==> config.mk <==
export PLATFORM = ihp-sg13g2
export DESIGN_NAME = scan_decoder_flat
export DESIGN_NICKNAME = d
export VERILOG_FILES = /design/src/rtl/scan_decoder_pkg.sv /design/src/rtl/scan_decoder_if.sv /design/src/rtl/scan_decoder_onehot_dec.sv /design/src/rtl/scan_decoder.sv /design/src/flat_wrapper.sv
export SDC_FILE = /design/constraint.sdc
export NUM_CORES = 1
export LEC_CHECK = 0
export BUFFER_PORTS_ARGS = -buffer_cell sg13g2_buf_2
export CAP_MARGIN = 10
export CORE_MARGIN = 20
export CORE_UTILIZATION = 39
export CTS_BUF_LIST = sg13g2_buf_4
export DETAILED_ROUTE_END_ITERATION = 7
export GPL_TIMING_DRIVEN = 1
export PLACE_DENSITY_LB_ADDON = 0.3
export SLEW_MARGIN = 15
export SYNTH_ARGS = -nofsm -noshare
export SYNTH_HDL_FRONTEND = slang
export SYNTH_HIERARCHICAL = 1
export SYNTH_SLANG_ARGS = --single-unit
==> constraint.sdc <==
create_clock -name clk -period 3.9 [get_ports clk]
set_input_delay 0.195 -clock clk [delete_from_list [all_inputs] [get_ports clk]]
set_output_delay 0.195 -clock clk [all_outputs]
set_load 0.02 [all_outputs]
==> src/rtl/scan_decoder_pkg.sv <==
// Shared types and helpers for the scan decoder and its one-hot sub-decoder.
package scan_decoder_pkg;

    localparam logic MODE_DIRECT = 1'b0;
    localparam logic MODE_SCAN   = 1'b1;

    // Widest select the helper supports; callers narrow the result to their own N.
    localparam int unsigned MAX_SEL_W = 8;
    localparam int unsigned MAX_N     = 2 ** MAX_SEL_W;

    typedef enum logic {
        ST_DIRECT = MODE_DIRECT,
        ST_SCAN   = MODE_SCAN
    } state_t;

    // Active-high one-hot of sel.
    function automatic logic [MAX_N-1:0] onehot(input logic [MAX_SEL_W-1:0] sel);
        logic [MAX_N-1:0] v;
        v      = '0;
        v[sel] = 1'b1;
        return v;
    endfunction

endpackage

==> src/rtl/scan_decoder_if.sv <==
// Enable, select and scan-control inputs plus decoded outputs of the scan decoder.
interface scan_decoder_if #(
    parameter int unsigned SEL_W   = 3,
    parameter int unsigned DWELL_W = 16
);
    localparam int unsigned N = 2 ** SEL_W;

    logic               g1;
    logic               g2a_n;
    logic               g2b_n;
    logic               mode;
    logic               addr_valid;
    logic [SEL_W-1:0]   addr;
    logic [DWELL_W-1:0] dwell;
    logic [N-1:0]       y;
    logic [SEL_W-1:0]   cur_sel;
    logic               wrap;

    modport master (
        output g1, g2a_n, g2b_n, mode, addr_valid, addr, dwell,
        input  y, cur_sel, wrap
    );

    modport slave (
        input  g1, g2a_n, g2b_n, mode, addr_valid, addr, dwell,
        output y, cur_sel, wrap
    );
endinterface

==> src/rtl/scan_decoder_onehot_dec.sv <==
// Combinational SEL_W -> 2**SEL_W decoder with enable and selectable output polarity.
module onehot_dec
    import scan_decoder_pkg::*;
#(
    parameter int unsigned SEL_W      = 3,
    parameter int unsigned ACTIVE_LOW = 1
) (
    input  logic [SEL_W-1:0]    i_sel,
    input  logic                i_en,
    output logic [2**SEL_W-1:0] o_y_c
);
    localparam int unsigned N = 2 ** SEL_W;

    logic [N-1:0] w_hot;

    // Decode, gate by enable, then apply output polarity.
    always_comb begin
        w_hot = '0;
        if (i_en) begin
            w_hot = N'(onehot(MAX_SEL_W'(i_sel)));
        end
        o_y_c = (ACTIVE_LOW != 0) ? ~w_hot : w_hot;
    end
endmodule

==> src/rtl/scan_decoder.sv <==
// Registered one-hot decoder with 74x138-style enables and a dwell-timed scan mode.
module scan_decoder
    import scan_decoder_pkg::*;
#(
    parameter int unsigned SEL_W      = 3,
    parameter int unsigned DWELL_W    = 16,
    parameter int unsigned ACTIVE_LOW = 1
) (
    input  logic          clk,
    input  logic          rst,
    scan_decoder_if.slave bus
);
    localparam int unsigned N = 2 ** SEL_W;
    localparam logic [N-1:0] Y_IDLE = {N{ACTIVE_LOW != 0}};

    state_t             r_state;
    state_t             w_state_nxt;
    logic [SEL_W-1:0]   r_cur_sel;
    logic [SEL_W-1:0]   w_cur_sel_nxt;
    logic [DWELL_W-1:0] r_dwell_cnt;
    logic [DWELL_W-1:0] w_dwell_cnt_nxt;
    logic               r_wrap;
    logic               w_wrap_nxt;
    logic [N-1:0]       r_y;
    logic [N-1:0]       w_y_nxt;
    logic               w_en;

    assign w_en = bus.g1 & ~bus.g2a_n & ~bus.g2b_n;

    // State register.
    always_ff @(posedge clk or posedge rst) begin
        if (rst) begin
            r_state <= ST_DIRECT;
        end else begin
            r_state <= w_state_nxt;
        end
    end

    // Next state simply follows the mode input every edge.
    always_comb begin
        w_state_nxt = ST_DIRECT;
        if (bus.mode == MODE_SCAN) begin
            w_state_nxt = ST_SCAN;
        end
    end

    // Next select, dwell counter and wrap; a state change only clears the counter.
    always_comb begin
        w_cur_sel_nxt   = r_cur_sel;
        w_dwell_cnt_nxt = r_dwell_cnt;
        w_wrap_nxt      = 1'b0;
        if (w_state_nxt != r_state) begin
            w_dwell_cnt_nxt = '0;
        end else begin
            case (r_state)
                ST_DIRECT: begin
                    w_dwell_cnt_nxt = '0;
                    if (bus.addr_valid && w_en) begin
                        w_cur_sel_nxt = bus.addr;
                    end
                end
                ST_SCAN: begin
                    if (w_en) begin
                        if (bus.addr_valid) begin
                            w_cur_sel_nxt   = bus.addr;
                            w_dwell_cnt_nxt = '0;
                        end else if (r_dwell_cnt >= bus.dwell) begin
                            w_cur_sel_nxt   = SEL_W'(r_cur_sel + 1'b1);
                            w_dwell_cnt_nxt = '0;
                            w_wrap_nxt      = (r_cur_sel == SEL_W'(N - 1));
                        end else begin
                            w_dwell_cnt_nxt = DWELL_W'(r_dwell_cnt + 1'b1);
                        end
                    end
                end
                default: begin
                    w_dwell_cnt_nxt = '0;
                end
            endcase
        end
    end

    // Decode of the upcoming select feeds the y register directly.
    onehot_dec #(
        .SEL_W      (SEL_W),
        .ACTIVE_LOW (ACTIVE_LOW)
    ) u_onehot_dec (
        .i_sel (w_cur_sel_nxt),
        .i_en  (w_en),
        .o_y_c (w_y_nxt)
    );

    // Output and datapath registers; y is rewritten every cycle.
    always_ff @(posedge clk or posedge rst) begin
        if (rst) begin
            r_y         <= Y_IDLE;
            r_cur_sel   <= '0;
            r_dwell_cnt <= '0;
            r_wrap      <= 1'b0;
        end else begin
            r_y         <= w_y_nxt;
            r_cur_sel   <= w_cur_sel_nxt;
            r_dwell_cnt <= w_dwell_cnt_nxt;
            r_wrap      <= w_wrap_nxt;
        end
    end

    assign bus.y       = r_y;
    assign bus.cur_sel = r_cur_sel;
    assign bus.wrap    = r_wrap;
endmodule
==> src/flat_wrapper.sv <==
// flat-port wrapper written by rule: the top's interface ports become plain ports
module scan_decoder_flat import scan_decoder_pkg::*;
#(
    parameter int unsigned SEL_W      = 3,
    parameter int unsigned DWELL_W    = 16,
    parameter int unsigned ACTIVE_LOW = 1
)
  (clk, rst, bus_g1, bus_g2a_n, bus_g2b_n, bus_mode, bus_addr_valid, bus_addr, bus_dwell, bus_y, bus_cur_sel, bus_wrap);
  scan_decoder_if #(.SEL_W(SEL_W), .DWELL_W(DWELL_W)) bus_i ();
  input  logic clk;
  input  logic rst;
  input wire logic [$bits(bus_i.g1)-1:0] bus_g1;
  input wire logic [$bits(bus_i.g2a_n)-1:0] bus_g2a_n;
  input wire logic [$bits(bus_i.g2b_n)-1:0] bus_g2b_n;
  input wire logic [$bits(bus_i.mode)-1:0] bus_mode;
  input wire logic [$bits(bus_i.addr_valid)-1:0] bus_addr_valid;
  input wire logic [$bits(bus_i.addr)-1:0] bus_addr;
  input wire logic [$bits(bus_i.dwell)-1:0] bus_dwell;
  output wire logic [$bits(bus_i.y)-1:0] bus_y;
  output wire logic [$bits(bus_i.cur_sel)-1:0] bus_cur_sel;
  output wire logic [$bits(bus_i.wrap)-1:0] bus_wrap;
  assign bus_i.g1 = bus_g1;
  assign bus_i.g2a_n = bus_g2a_n;
  assign bus_i.g2b_n = bus_g2b_n;
  assign bus_i.mode = bus_mode;
  assign bus_i.addr_valid = bus_addr_valid;
  assign bus_i.addr = bus_addr;
  assign bus_i.dwell = bus_dwell;
  assign bus_y = bus_i.y;
  assign bus_cur_sel = bus_i.cur_sel;
  assign bus_wrap = bus_i.wrap;
  scan_decoder #(.SEL_W(SEL_W), .DWELL_W(DWELL_W), .ACTIVE_LOW(ACTIVE_LOW)) u_core (.clk(clk), .rst(rst), .bus(bus_i));
endmodule
==> ihp-sg13g2_excerpts/config.mk <==
# Some lines of ihp-sg13g2/config.mk
# The design's config.mk overrides what is set with ?=.
export DONT_USE_CELLS += \
sg13g2_lgcp_1 \
sg13g2_sighold \
sg13g2_slgcp_1 \
sg13g2_dfrbp_2
export IO_PLACER_V ?= Metal2
export IO_PLACER_H ?= Metal3
export MIN_ROUTING_LAYER    ?= Metal2
export MAX_ROUTING_LAYER    ?= Metal5
==> ihp-sg13g2_excerpts/tech.lef <==
# Some lines of ihp-sg13g2/lef/sg13g2_tech.lef
LAYER Metal2
  TYPE ROUTING ;
  DIRECTION VERTICAL ;
  PITCH 0.48 ;
  WIDTH 0.20 ;
END Metal2
LAYER Metal3
  TYPE ROUTING ;
  DIRECTION HORIZONTAL ;
  PITCH 0.42 ;
  WIDTH 0.20 ;
END Metal3
LAYER Metal4
  TYPE ROUTING ;
  DIRECTION VERTICAL ;
  PITCH 0.48 ;
  WIDTH 0.20 ;
END Metal4
LAYER Metal5
  TYPE ROUTING ;
  DIRECTION HORIZONTAL ;
  PITCH 0.42 ;
  WIDTH 0.20 ;
END Metal5
# Some lines of ihp-sg13g2/lef/sg13g2_stdcell.lef
SITE CoreSite
  CLASS CORE ;
  SIZE 0.48 BY 3.78 ;
END CoreSite
==> ihp-sg13g2_excerpts/setRC.tcl <==
# Some lines of ihp-sg13g2/setRC.tcl
# Resistance in kohm and capacitance in pF, per um of wire. Final timing uses extracted values instead.
set_layer_rc -layer Metal2 -resistance 2.53519E-03 -capacitance 1.69121E-04
set_layer_rc -layer Metal3 -resistance 1.54329E-03 -capacitance 1.82832E-04
set_layer_rc -layer Metal4 -resistance 6.31424E-04 -capacitance 1.66454E-04
set_layer_rc -layer Metal5 -resistance 6.84051E-04 -capacitance 8.57431E-05
set_wire_rc -signal -resistance 2.07259E-03 -capacitance 1.73072E-04
set_wire_rc -clock -resistance 2.48603E-03 -capacitance 1.44812E-04
==> ihp-sg13g2_excerpts/cells.lib <==
/* An excerpt, not the whole library; the values are those that the flow read. Cells: for some kinds
   of gate, the type with the most instances after synthesis. It also covers part of the worst setup
   path after synthesis. Some of that path's arcs have their delay table, with only the index points
   near the path's slews and loads. Of an arc's conditions, only those that set its delay on the
   path are kept. The other tables are samples, cut to their first index points. Everything else is
   left out. */
/* ihp-sg13g2/lib/sg13g2_stdcell_typ_1p20V_25C.lib */
library (sg13g2_stdcell_typ_1p20V_25C) {
  delay_model : table_lookup;
  capacitive_load_unit (1,pf);
  leakage_power_unit : "1pW";
  time_unit : "1ns";
  voltage_unit : "1V";
  nom_temperature : 25;
  nom_voltage : 1.2;
  operating_conditions (sg13g2_stdcell_typ_1p20V_25C) {
    process : 1;
    temperature : 25;
    voltage : 1.2;
  }
  lu_table_template (TIMING_DELAY_7x7ds1) {
    variable_1 : input_net_transition;
    variable_2 : total_output_net_capacitance;
  }
  power_lut_template (passive_POWER_7x1ds1) {
    variable_1 : input_transition_time;
  }
  cell (sg13g2_a21oi_1) {
    area : 9.072;
    cell_leakage_power : 114.477;
    pin (Y) {
      direction : "output";
      function : "!((A1*A2)+B1)";
    }
    pin (A1) {
      direction : "input";
      capacitance : 0.00301392;
    }
    pin (A2) {
      direction : "input";
      capacitance : 0.00304949;
    }
    pin (B1) {
      direction : "input";
      capacitance : 0.00287829;
    }
  }
  cell (sg13g2_a221oi_1) {
    area : 14.5152;
    pin (Y) {
      direction : "output";
      function : "!((A1*A2)+(B1*B2)+C1)";
      timing () {
        related_pin : "B1";
        timing_sense : negative_unate;
        timing_type : combinational;
        when : "(A1 * !A2 * B2 * !C1)";
        cell_rise (TIMING_DELAY_7x7ds1) {
          index_1 ("0.0186, 0.0966, 0.174");
          index_2 ("0.001, 0.0234");
          values ( \
            "0.0954356, 0.296232", \
            "0.122105, 0.32595", \
            "0.141586, 0.351917" \
          );
        }
      }
    }
    pin (A1) {
      direction : "input";
      capacitance : 0.00296655;
    }
    pin (A2) {
      direction : "input";
      capacitance : 0.00300247;
    }
    pin (B1) {
      direction : "input";
      capacitance : 0.00292453;
    }
    pin (B2) {
      direction : "input";
      capacitance : 0.00302059;
    }
    pin (C1) {
      direction : "input";
      capacitance : 0.0028559;
    }
  }
  cell (sg13g2_and4_1) {
    area : 14.5152;
    pin (X) {
      direction : "output";
      function : "(A*B*C*D)";
      timing () {
        related_pin : "C";
        timing_sense : positive_unate;
        timing_type : combinational;
        cell_rise (TIMING_DELAY_7x7ds1) {
          index_1 ("0.0966, 0.174");
          index_2 ("0.001, 0.0234, 0.039");
          values ( \
            "0.163985, 0.247489, 0.292928", \
            "0.185561, 0.270213, 0.315775" \
          );
        }
      }
    }
    pin (A) {
      direction : "input";
      capacitance : 0.00236977;
    }
    pin (B) {
      direction : "input";
      capacitance : 0.00249579;
    }
    pin (C) {
      direction : "input";
      capacitance : 0.00249119;
    }
    pin (D) {
      direction : "input";
      capacitance : 0.00249915;
    }
  }
  cell (sg13g2_dfrbpq_1) {
    area : 48.9888;
    cell_leakage_power : 510.516;
    pin (Q) {
      direction : "output";
      function : "IQ";
    }
    pin (CLK) {
      direction : "input";
      capacitance : 0.00276968;
      internal_power () {
        rise_power (passive_POWER_7x1ds1) {
          index_1 ("0.0186, 0.0966");
          values ( \
            "0.0110468, 0.0106605" \
          );
        }
      }
    }
    pin (D) {
      direction : "input";
      capacitance : 0.00141962;
    }
    pin (RESET_B) {
      direction : "input";
      capacitance : 0.00508666;
    }
    ff (IQ,IQN) {
      clear : "RESET_B'";
      clocked_on : "CLK";
      next_state : "D";
    }
  }
  cell (sg13g2_inv_1) {
    area : 5.4432;
    cell_leakage_power : 63.0032;
    pin (Y) {
      direction : "output";
      function : "!(A)";
    }
    pin (A) {
      direction : "input";
      capacitance : 0.00286745;
    }
  }
  cell (sg13g2_nand4_1) {
    area : 10.8864;
    pin (Y) {
      direction : "output";
      function : "!(A*B*C*D)";
      timing () {
        related_pin : "D";
        timing_sense : negative_unate;
        timing_type : combinational;
        cell_fall (TIMING_DELAY_7x7ds1) {
          index_1 ("0.174, 0.3294");
          index_2 ("0.001, 0.0234, 0.039");
          values ( \
            "0.1265, 0.313436, 0.436884", \
            "0.15249, 0.354015, 0.480567" \
          );
        }
      }
    }
    pin (A) {
      direction : "input";
      capacitance : 0.00287103;
    }
    pin (B) {
      direction : "input";
      capacitance : 0.00301034;
    }
    pin (C) {
      direction : "input";
      capacitance : 0.00302907;
    }
    pin (D) {
      direction : "input";
      capacitance : 0.00299934;
    }
  }
  cell (sg13g2_o21ai_1) {
    area : 9.072;
    pin (Y) {
      direction : "output";
      function : "!((A1+A2)*B1)";
      timing () {
        related_pin : "B1";
        timing_sense : negative_unate;
        timing_type : combinational;
        when : "(!A1 * A2)";
        cell_fall (TIMING_DELAY_7x7ds1) {
          index_1 ("0.0186, 0.0966");
          index_2 ("0.001, 0.0234, 0.039");
          values ( \
            "0.0305325, 0.125421, 0.189685", \
            "0.0513187, 0.164905, 0.230136" \
          );
        }
      }
    }
    pin (A1) {
      direction : "input";
      capacitance : 0.00337155;
    }
    pin (A2) {
      direction : "input";
      capacitance : 0.0033406;
    }
    pin (B1) {
      direction : "input";
      capacitance : 0.00320963;
    }
  }
  cell (sg13g2_xor2_1) {
    area : 14.5152;
    pin (X) {
      direction : "output";
      function : "(A^B)";
      timing () {
        related_pin : "A";
        timing_sense : positive_unate;
        timing_type : combinational;
        when : "!B";
        cell_fall (TIMING_DELAY_7x7ds1) {
          index_1 ("0.0186, 0.0966");
          index_2 ("0.001, 0.0234, 0.039");
          values ( \
            "0.0876569, 0.14919, 0.184604", \
            "0.116582, 0.179129, 0.214719" \
          );
        }
      }
    }
    pin (A) {
      direction : "input";
      capacitance : 0.00574527;
    }
    pin (B) {
      direction : "input";
      capacitance : 0.00513561;
    }
  }
}
# Word-level counts from Yosys, hierarchy flattened
# Index checks and enable logic that the tools add are counted.
# classes
add_sub_neg	2
magnitude_cmp	3
n_eq_ne	3
n_mux	20
bitwise_logic	6
n_reduce_logical	2
# op_table
cell	count
$mux W16	4
$pmux W16 S2	1
$add A16 B1 Y16 const B	1
$ge A16 B16 Y1	1
$mux W3	5
$lt A3 B9 Y1 const B	1
$mux W8	1
$not A8 Y8	1
$mux W1	7
$pmux W3 S2	1
$add A3 B1 Y3 const B	1
$demux W1 S3	1
$eq A3 B3 Y1 const B	1
$ge A3 B1 Y1 const B	1
$ne A3 B3 Y1 const B	1
$not A1 Y1	3
$and A1 B1 Y1	2
$logic_and A1 B1 Y1	2
$ne A1 B1 Y1	1
# word_totals
ff_bits	29
in_bits	26
out_inout_bits	12
elab_cells	41

# Logic depth before layout (Yosys ltp)
# depth
ltp_word	13
depth_mapped	10
ltp_nobuf	9

# By module
# The synthesis kept the hierarchy.
# by_module_without_submodules
module	instances	cells_each	area_per_inst_um2	seq_area_each_um2
scan_decoder	1	235	3371.1	1420.7
onehot_dec	1	12	107.0	0.0

# Least setup slack after synthesis
# OpenSTA, ideal clock, no wires.
# synth_timing
path_type	reg-to-reg
from	register u_core.r_dwell_cnt[14]
to	register u_core.r_y[7] (netlist: u_core/bus.y[7])
setup_ns	0.119
arrival_time_ns	1.395
t_required_ns	3.781
path_slack_ns	2.386
path_stages_with_launch	10
path_buffers	1
period_less_slack_ns	1.514
path_cell_list	dfrbpq_1 > xor2_1 > nor4_1 > and4_1 > o21ai_1 > buf_2 > a21o_1 > a221oi_1 > nand4_1 > inv_1
# synth_between
elab_chain_len	12
word_cells_on_any_way	13
classes_between	order compare (3); mux (8); bitwise (1); reduce/logical (1)
# synth_rtl
element	line	text
start: declaration	scan_decoder.sv:20	logic [DWELL_W-1:0] r_dwell_cnt;
start signal: assignment	scan_decoder.sv:103	r_dwell_cnt <= w_dwell_cnt_nxt;
$ge A16 B16 Y1 *	scan_decoder.sv:67	end else if (r_dwell_cnt >= bus.dwell) begin
$mux W3 *	scan_decoder.sv:67	
$mux W3 *	scan_decoder.sv:64	if (bus.addr_valid) begin
$mux W3 *	scan_decoder.sv:63	if (w_en) begin
$pmux W3 S2 *	scan_decoder.sv:55	case (r_state)
$mux W3 *	scan_decoder.sv:52	if (w_state_nxt != r_state) begin
net u_core.w_cur_sel_nxt[0]	scan_decoder.sv:19	logic [SEL_W-1:0] w_cur_sel_nxt;
$lt A3 B9 Y1 (implied by the code) or $ge A3 B1 Y1 (tied branches)	scan_decoder_pkg.sv:20	v[sel] = 1'b1;
$logic_and A1 B1 Y1 (implied by the code)	scan_decoder_pkg.sv:20	
$mux W1 (implied by the code)	scan_decoder_pkg.sv:20	
$demux W1 S3 *	scan_decoder_pkg.sv:20	
$mux W8 *	scan_decoder_onehot_dec.sv:19	if (i_en) begin
$not A8 Y8 *	scan_decoder_onehot_dec.sv:22	o_y_c = (ACTIVE_LOW != 0) ? ~w_hot : w_hot;
net u_core.w_y_nxt[7]	scan_decoder.sv:25	logic [N-1:0] w_y_nxt;
end signal: assignment	scan_decoder.sv:101	r_y <= w_y_nxt;
end: declaration	scan_decoder.sv:24	logic [N-1:0] r_y;
# Mark *: on every way through the listed nets, which the timed path passes. The rest lies on a longest branch.
# A chain may end at the register's enable or synchronous reset.

# Final worst setup path
# layout_timing
from	register u_core.r_dwell_cnt[11]
to	register u_core.r_dwell_cnt[12]
# layout_between
elab_chain_len	6
word_cells_on_any_way	7
classes_between	add/sub (1); order compare (1); mux (5)
# layout_rtl
element	line
$add A16 B1 Y16 or $ge A16 B16 Y1 (tied branches)	scan_decoder.sv:72, scan_decoder.sv:67
$mux W16 *	scan_decoder.sv:67
$mux W16 *	scan_decoder.sv:64
$mux W16 *	scan_decoder.sv:63
$pmux W16 S2 *	scan_decoder.sv:55
$mux W16 *	scan_decoder.sv:52
# Every way passes the cells marked *; elsewhere a longest branch is shown, timed or not. The select of a mux whose other input is x is not followed.

# The excerpt's cells in the synthesized netlist
# synth_cell_usage
cell	count	area_um2
inv_1	33	179.6
dfrbpq_1	29	1420.7
a21oi_1	25	226.8
a221oi_1	11	159.7
o21ai_1	10	90.7
xor2_1	5	72.6
nand4_1	4	43.5
and4_1	3	43.5
other types (24)	127	1241.0
total	247	3478.2

# Slew, load and delay along the worst setup path after synthesis
# OpenSTA, ideal clock, no wires.
# synth_path_start
path_type	reg-to-reg
launch_clock_arrival_ns	0.0000
# synth_path_arcs
cell	pins	edges	input_slew_ns	load_cap_pF	cell_delay_ns
dfrbpq_1	CLK->Q	rise->fall	0.0000	0.0198	0.1913
xor2_1	A->X	fall->fall	0.0684	0.0030	0.1117
nor4_1	B->Y	fall->rise	0.0464	0.0054	0.1730
and4_1	C->X	rise->rise	0.1546	0.0033	0.1888
o21ai_1	B1->Y	rise->fall	0.0414	0.0026	0.0437
buf_2	A->X	fall->fall	0.0457	0.0227	0.1030
a21o_1	A1->X	fall->fall	0.0478	0.0029	0.1087
a221oi_1	B1->Y	fall->rise	0.0278	0.0197	0.2666
nand4_1	D->Y	rise->fall	0.3110	0.0028	0.1656
inv_1	A->Y	fall->rise	0.1023	0.0014	0.0422
# synth_capture
arrival_time_ns	1.3946
t_required_ns	3.7805
path_slack_ns	2.3859

==> run summary <==
TritonCTS built the clock tree. The maximum ir drop on the vdd rail came out at 1.66 mV. The detailed-routed wire length on Metal4 is 121 um.

The via count of the first global-routing pass was between 1500 and 2000. The cell area reported after detailed placement came out at 3810 um^2. Once the floorplan was initialized, standard cells occupied between 40 and 50% of the core.

Data on the critical path arrives at its endpoint at 1990 ps. Using the TritonRoute via totals, the vias-per-cell ratio works out to about 6.1. The yosys synthesis warning count is 5.

The DRC violation count after routing is 0. In the final design database the tool counted 325 nets. After clock tree synthesis, the setup repair step added 0 buffers. The remaining max-slew budget at the tightest pin came out at 79.4%. The number of buffers added to fix hold violations after cts came out at 0.

The post-synthesis cell type count came out at 32. The count of vias placed by the detailed router is 1827. The clock passes through at most 2 buffers. The register area share after synthesis is 40.8%. The diode insertion count for antenna repair is 0. For the worst setup path, the data required time is roughly 4000 ps. The final antenna-violating net count is 0. The launching element type of the critical path is a flop. The type of the worst min-delay path is primary input to flop.

The transition time at the pin with the least slew margin is 518 ps. The maximum clock rate is 523 MHz. The synthesized cell area is 3480 um^2. The final setup TNS came out at 0 ps.

The number of buffers created by CTS came out at 9. The depth of the worst register-to-register path is 7. The initial antenna violation count was 0. The floorplan core area is 8530 um^2.

The number of rows created at floorplan is 24. The kind of critical path is flop to flop. The final hold violation count came out at 0. The number of nets handed over by synthesis was 273.

Setup repair after global routing left no endpoint under its margin. The area of all placed cells without fillers is 3960 um^2. The maximum number of pins on one net before global-route repair is 9. The number of max-fanout violations in the final report came out at 0. The worst path uses 49.0% of the clock period.

Clock latency on the worst-skew pair, taken at its later pin, is 210 ps. The power density of the placed cells is roughly 160 nW/um^2. The count of instances resized after the clock tree is built came out at 0.

The count of TritonRoute iterations in the first routing pass is 4. The half-perimeter wire length after placement is 5220 um. In the final routing, the length of wire on Metal2 measures 3570 um. Relative to the synthesized area, the layout overhead comes to 13.7%. The capturing element type of the critical path is a flop. After the first detailed-routing iteration, the DRC count stood at 92. The flow inserted 0 tap cells. The total global routing overflow came out at 0. The clock drives 29 sinks. The number of standard cells after synthesis is 247.

The final estimated routing congestion in global placement came out at about 0.49. The routed length on Metal3 came out at 2920 um. The register bit total from synthesis came out at 29. The fraction of final layout cells sized beyond drive strength 1 is 16.7%.

Setup violations remaining at the end of the flow were counted as 0. The final layout contains routed wiring with a total length of about 6600 um. The final total power is 0.000626 W.

Clock tree synthesis selected as its root buffer the cell buf_4. The total global routing track utilization is approximately 5.2%. The total number of H-tree levels is 3. The global-route wire length before repair came out at 10700 um. Across the run, the number of max-cap violations was 0. The worst hold path cell count came out at 2.

The per-instance average area after synthesis is between 10 and 15 um^2. The count of buffers added on input and output ports is 37. The worst clock skew is 4.87 ps. The clock-pin slew on the worst setup and hold paths is 40 ps. The die outline height came out at 134 um. The floorplan step defined a die boundary enclosing 18100 um^2. The final number of max-transition violations is 0. The number of I/O pins came out at 38. The worst hold slack is 252 ps. The worst path in the final design needs a cycle of 1910 ps, including I/O delays and setup. The final routed wire length divided by cell count came out at 22.1 um. For this design the static power due to leakage is 297 nW. The chip width is 134 um. The maximum fanout along the worst path is 8. The run finished with clean final reports.
-- final cells by class --
class / count / area (um^2)
inverter: 33 / 180
fill: 536 / 4580
clock buffer: 9 / 131
multi-input combinational: 175 / 1770
timing repair buffer: 51 / 437
clock inverter: 3 / 16.3
sequential: 29 / 1420
-- Yosys cell counts (all sizes together) --
cell type,n,area [um^2]
inv,33,180
dfrbpq,29,1420
a21oi,26,241
nand3,22,200
nand2b,19,172
nand2,14,105
nor2b,13,122
a221oi,11,160
buf,10,107
nor3,10,90.7
o21ai,10,90.7
nor2,8,58.1
a21o,7,88.9
nor4,5,65.3
xor2,5,72.6
nand4,4,43.5
or2,4,36.3
or3,4,50.8
and4,3,43.5
and2,2,18.1
and3,2,25.4
mux2,2,36.3
nand3b,2,25.4
a22oi,1,10.8
xnor2,1,14.5
-- critical path, stage by stage (launching register included) --
cell      delay [ps]
dfrbpq_1         210
nand2b_1         130
a21oi_1          100
o21ai_1           70
a221oi_1         450
nand3b_1         420
buf_1            220
a221oi_1         170
-- state kept, by name, indices dropped and copies added, names as in the netlist --
| signal | flops |
|---|---|
| u_core/bus.y | 8 |
| u_core/bus.cur_sel | 3 |
| u_core/bus.wrap | 1 |
| u_core/r_state | 1 |
| u_core/r_dwell_cnt | 16 |
-- cell usage in the layout, fill, tap and decap left out, types with 3 or more instances in the layout --
master    count
a21o_1        7
a21oi_1      25
a221oi_1     11
and4_1        3
buf_1        14
buf_2        37
buf_4         9
dfrbpq_1     29
inv_1        36
nand2_1      13
nand2b_1     19
nand3_1      22
nand4_1       4
nor2_1        8
nor2b_1      12
nor3_1       10
nor4_1        4
o21ai_1      10
or2_1         4
or3_1         4
xor2_1        5
-- metrics by stage --
stage          cells  setup slack [ps]  util (%)
3_5_place_dp     288              1990      44.6
4_1_cts          300              2000      46.3
2_1_floorplan    247              2390         -
5_1_grt          300              1760      46.3
3_3_place_gp     288              1990      44.6
6_report         300              1990      46.3
-- worst paths after layout --
| kind | startpoint | to | slack, ps |
|---|---|---|---|
| max | u_core/r_dwell_cnt[11] | u_core/r_dwell_cnt[12] | 1990 |
| min in group asynchronous | rst | u_core/bus.y[1] | 290 |
| min | bus_mode | u_core/r_state | 250 |
| max reg2reg | u_core/r_dwell_cnt[11] | u_core/r_dwell_cnt[12] | 1990 |
| max in group asynchronous | rst | u_core/bus.cur_sel[2] | 3220 |
| min reg2reg | u_core/r_dwell_cnt[8] | u_core/r_dwell_cnt[8] | 350 |
-- routing by layer --
metal,vias to the layer above,share of wire (%),global-route usage [%]
Metal5,-,0,0
Metal4,0,1.8,0
Metal3,25,44,8.40
Metal2,822,54,13.1
Metal1,980,-,-
-- where the power goes --
group,total (W),switching [W],internal (W)
Combinational,0.0000575,0.0000341,0.0000234
Sequential,0.000412,0.00000375,0.000408
Clock,0.000157,0.0000701,0.0000864
-- kinds of logic after synthesis --
| family | share of synthesized area, % |
|---|---|
| buffers and inverters | 8.24 |
| and+or+nand+nor | 30.4 |
| xor gates and xnor gates | 2.50 |
| AOI/OAI and AO/OA | 17.0 |
| DFF | 40.8 |
| muxes | 1.04 |
Power figures use the tool's default switching activity.
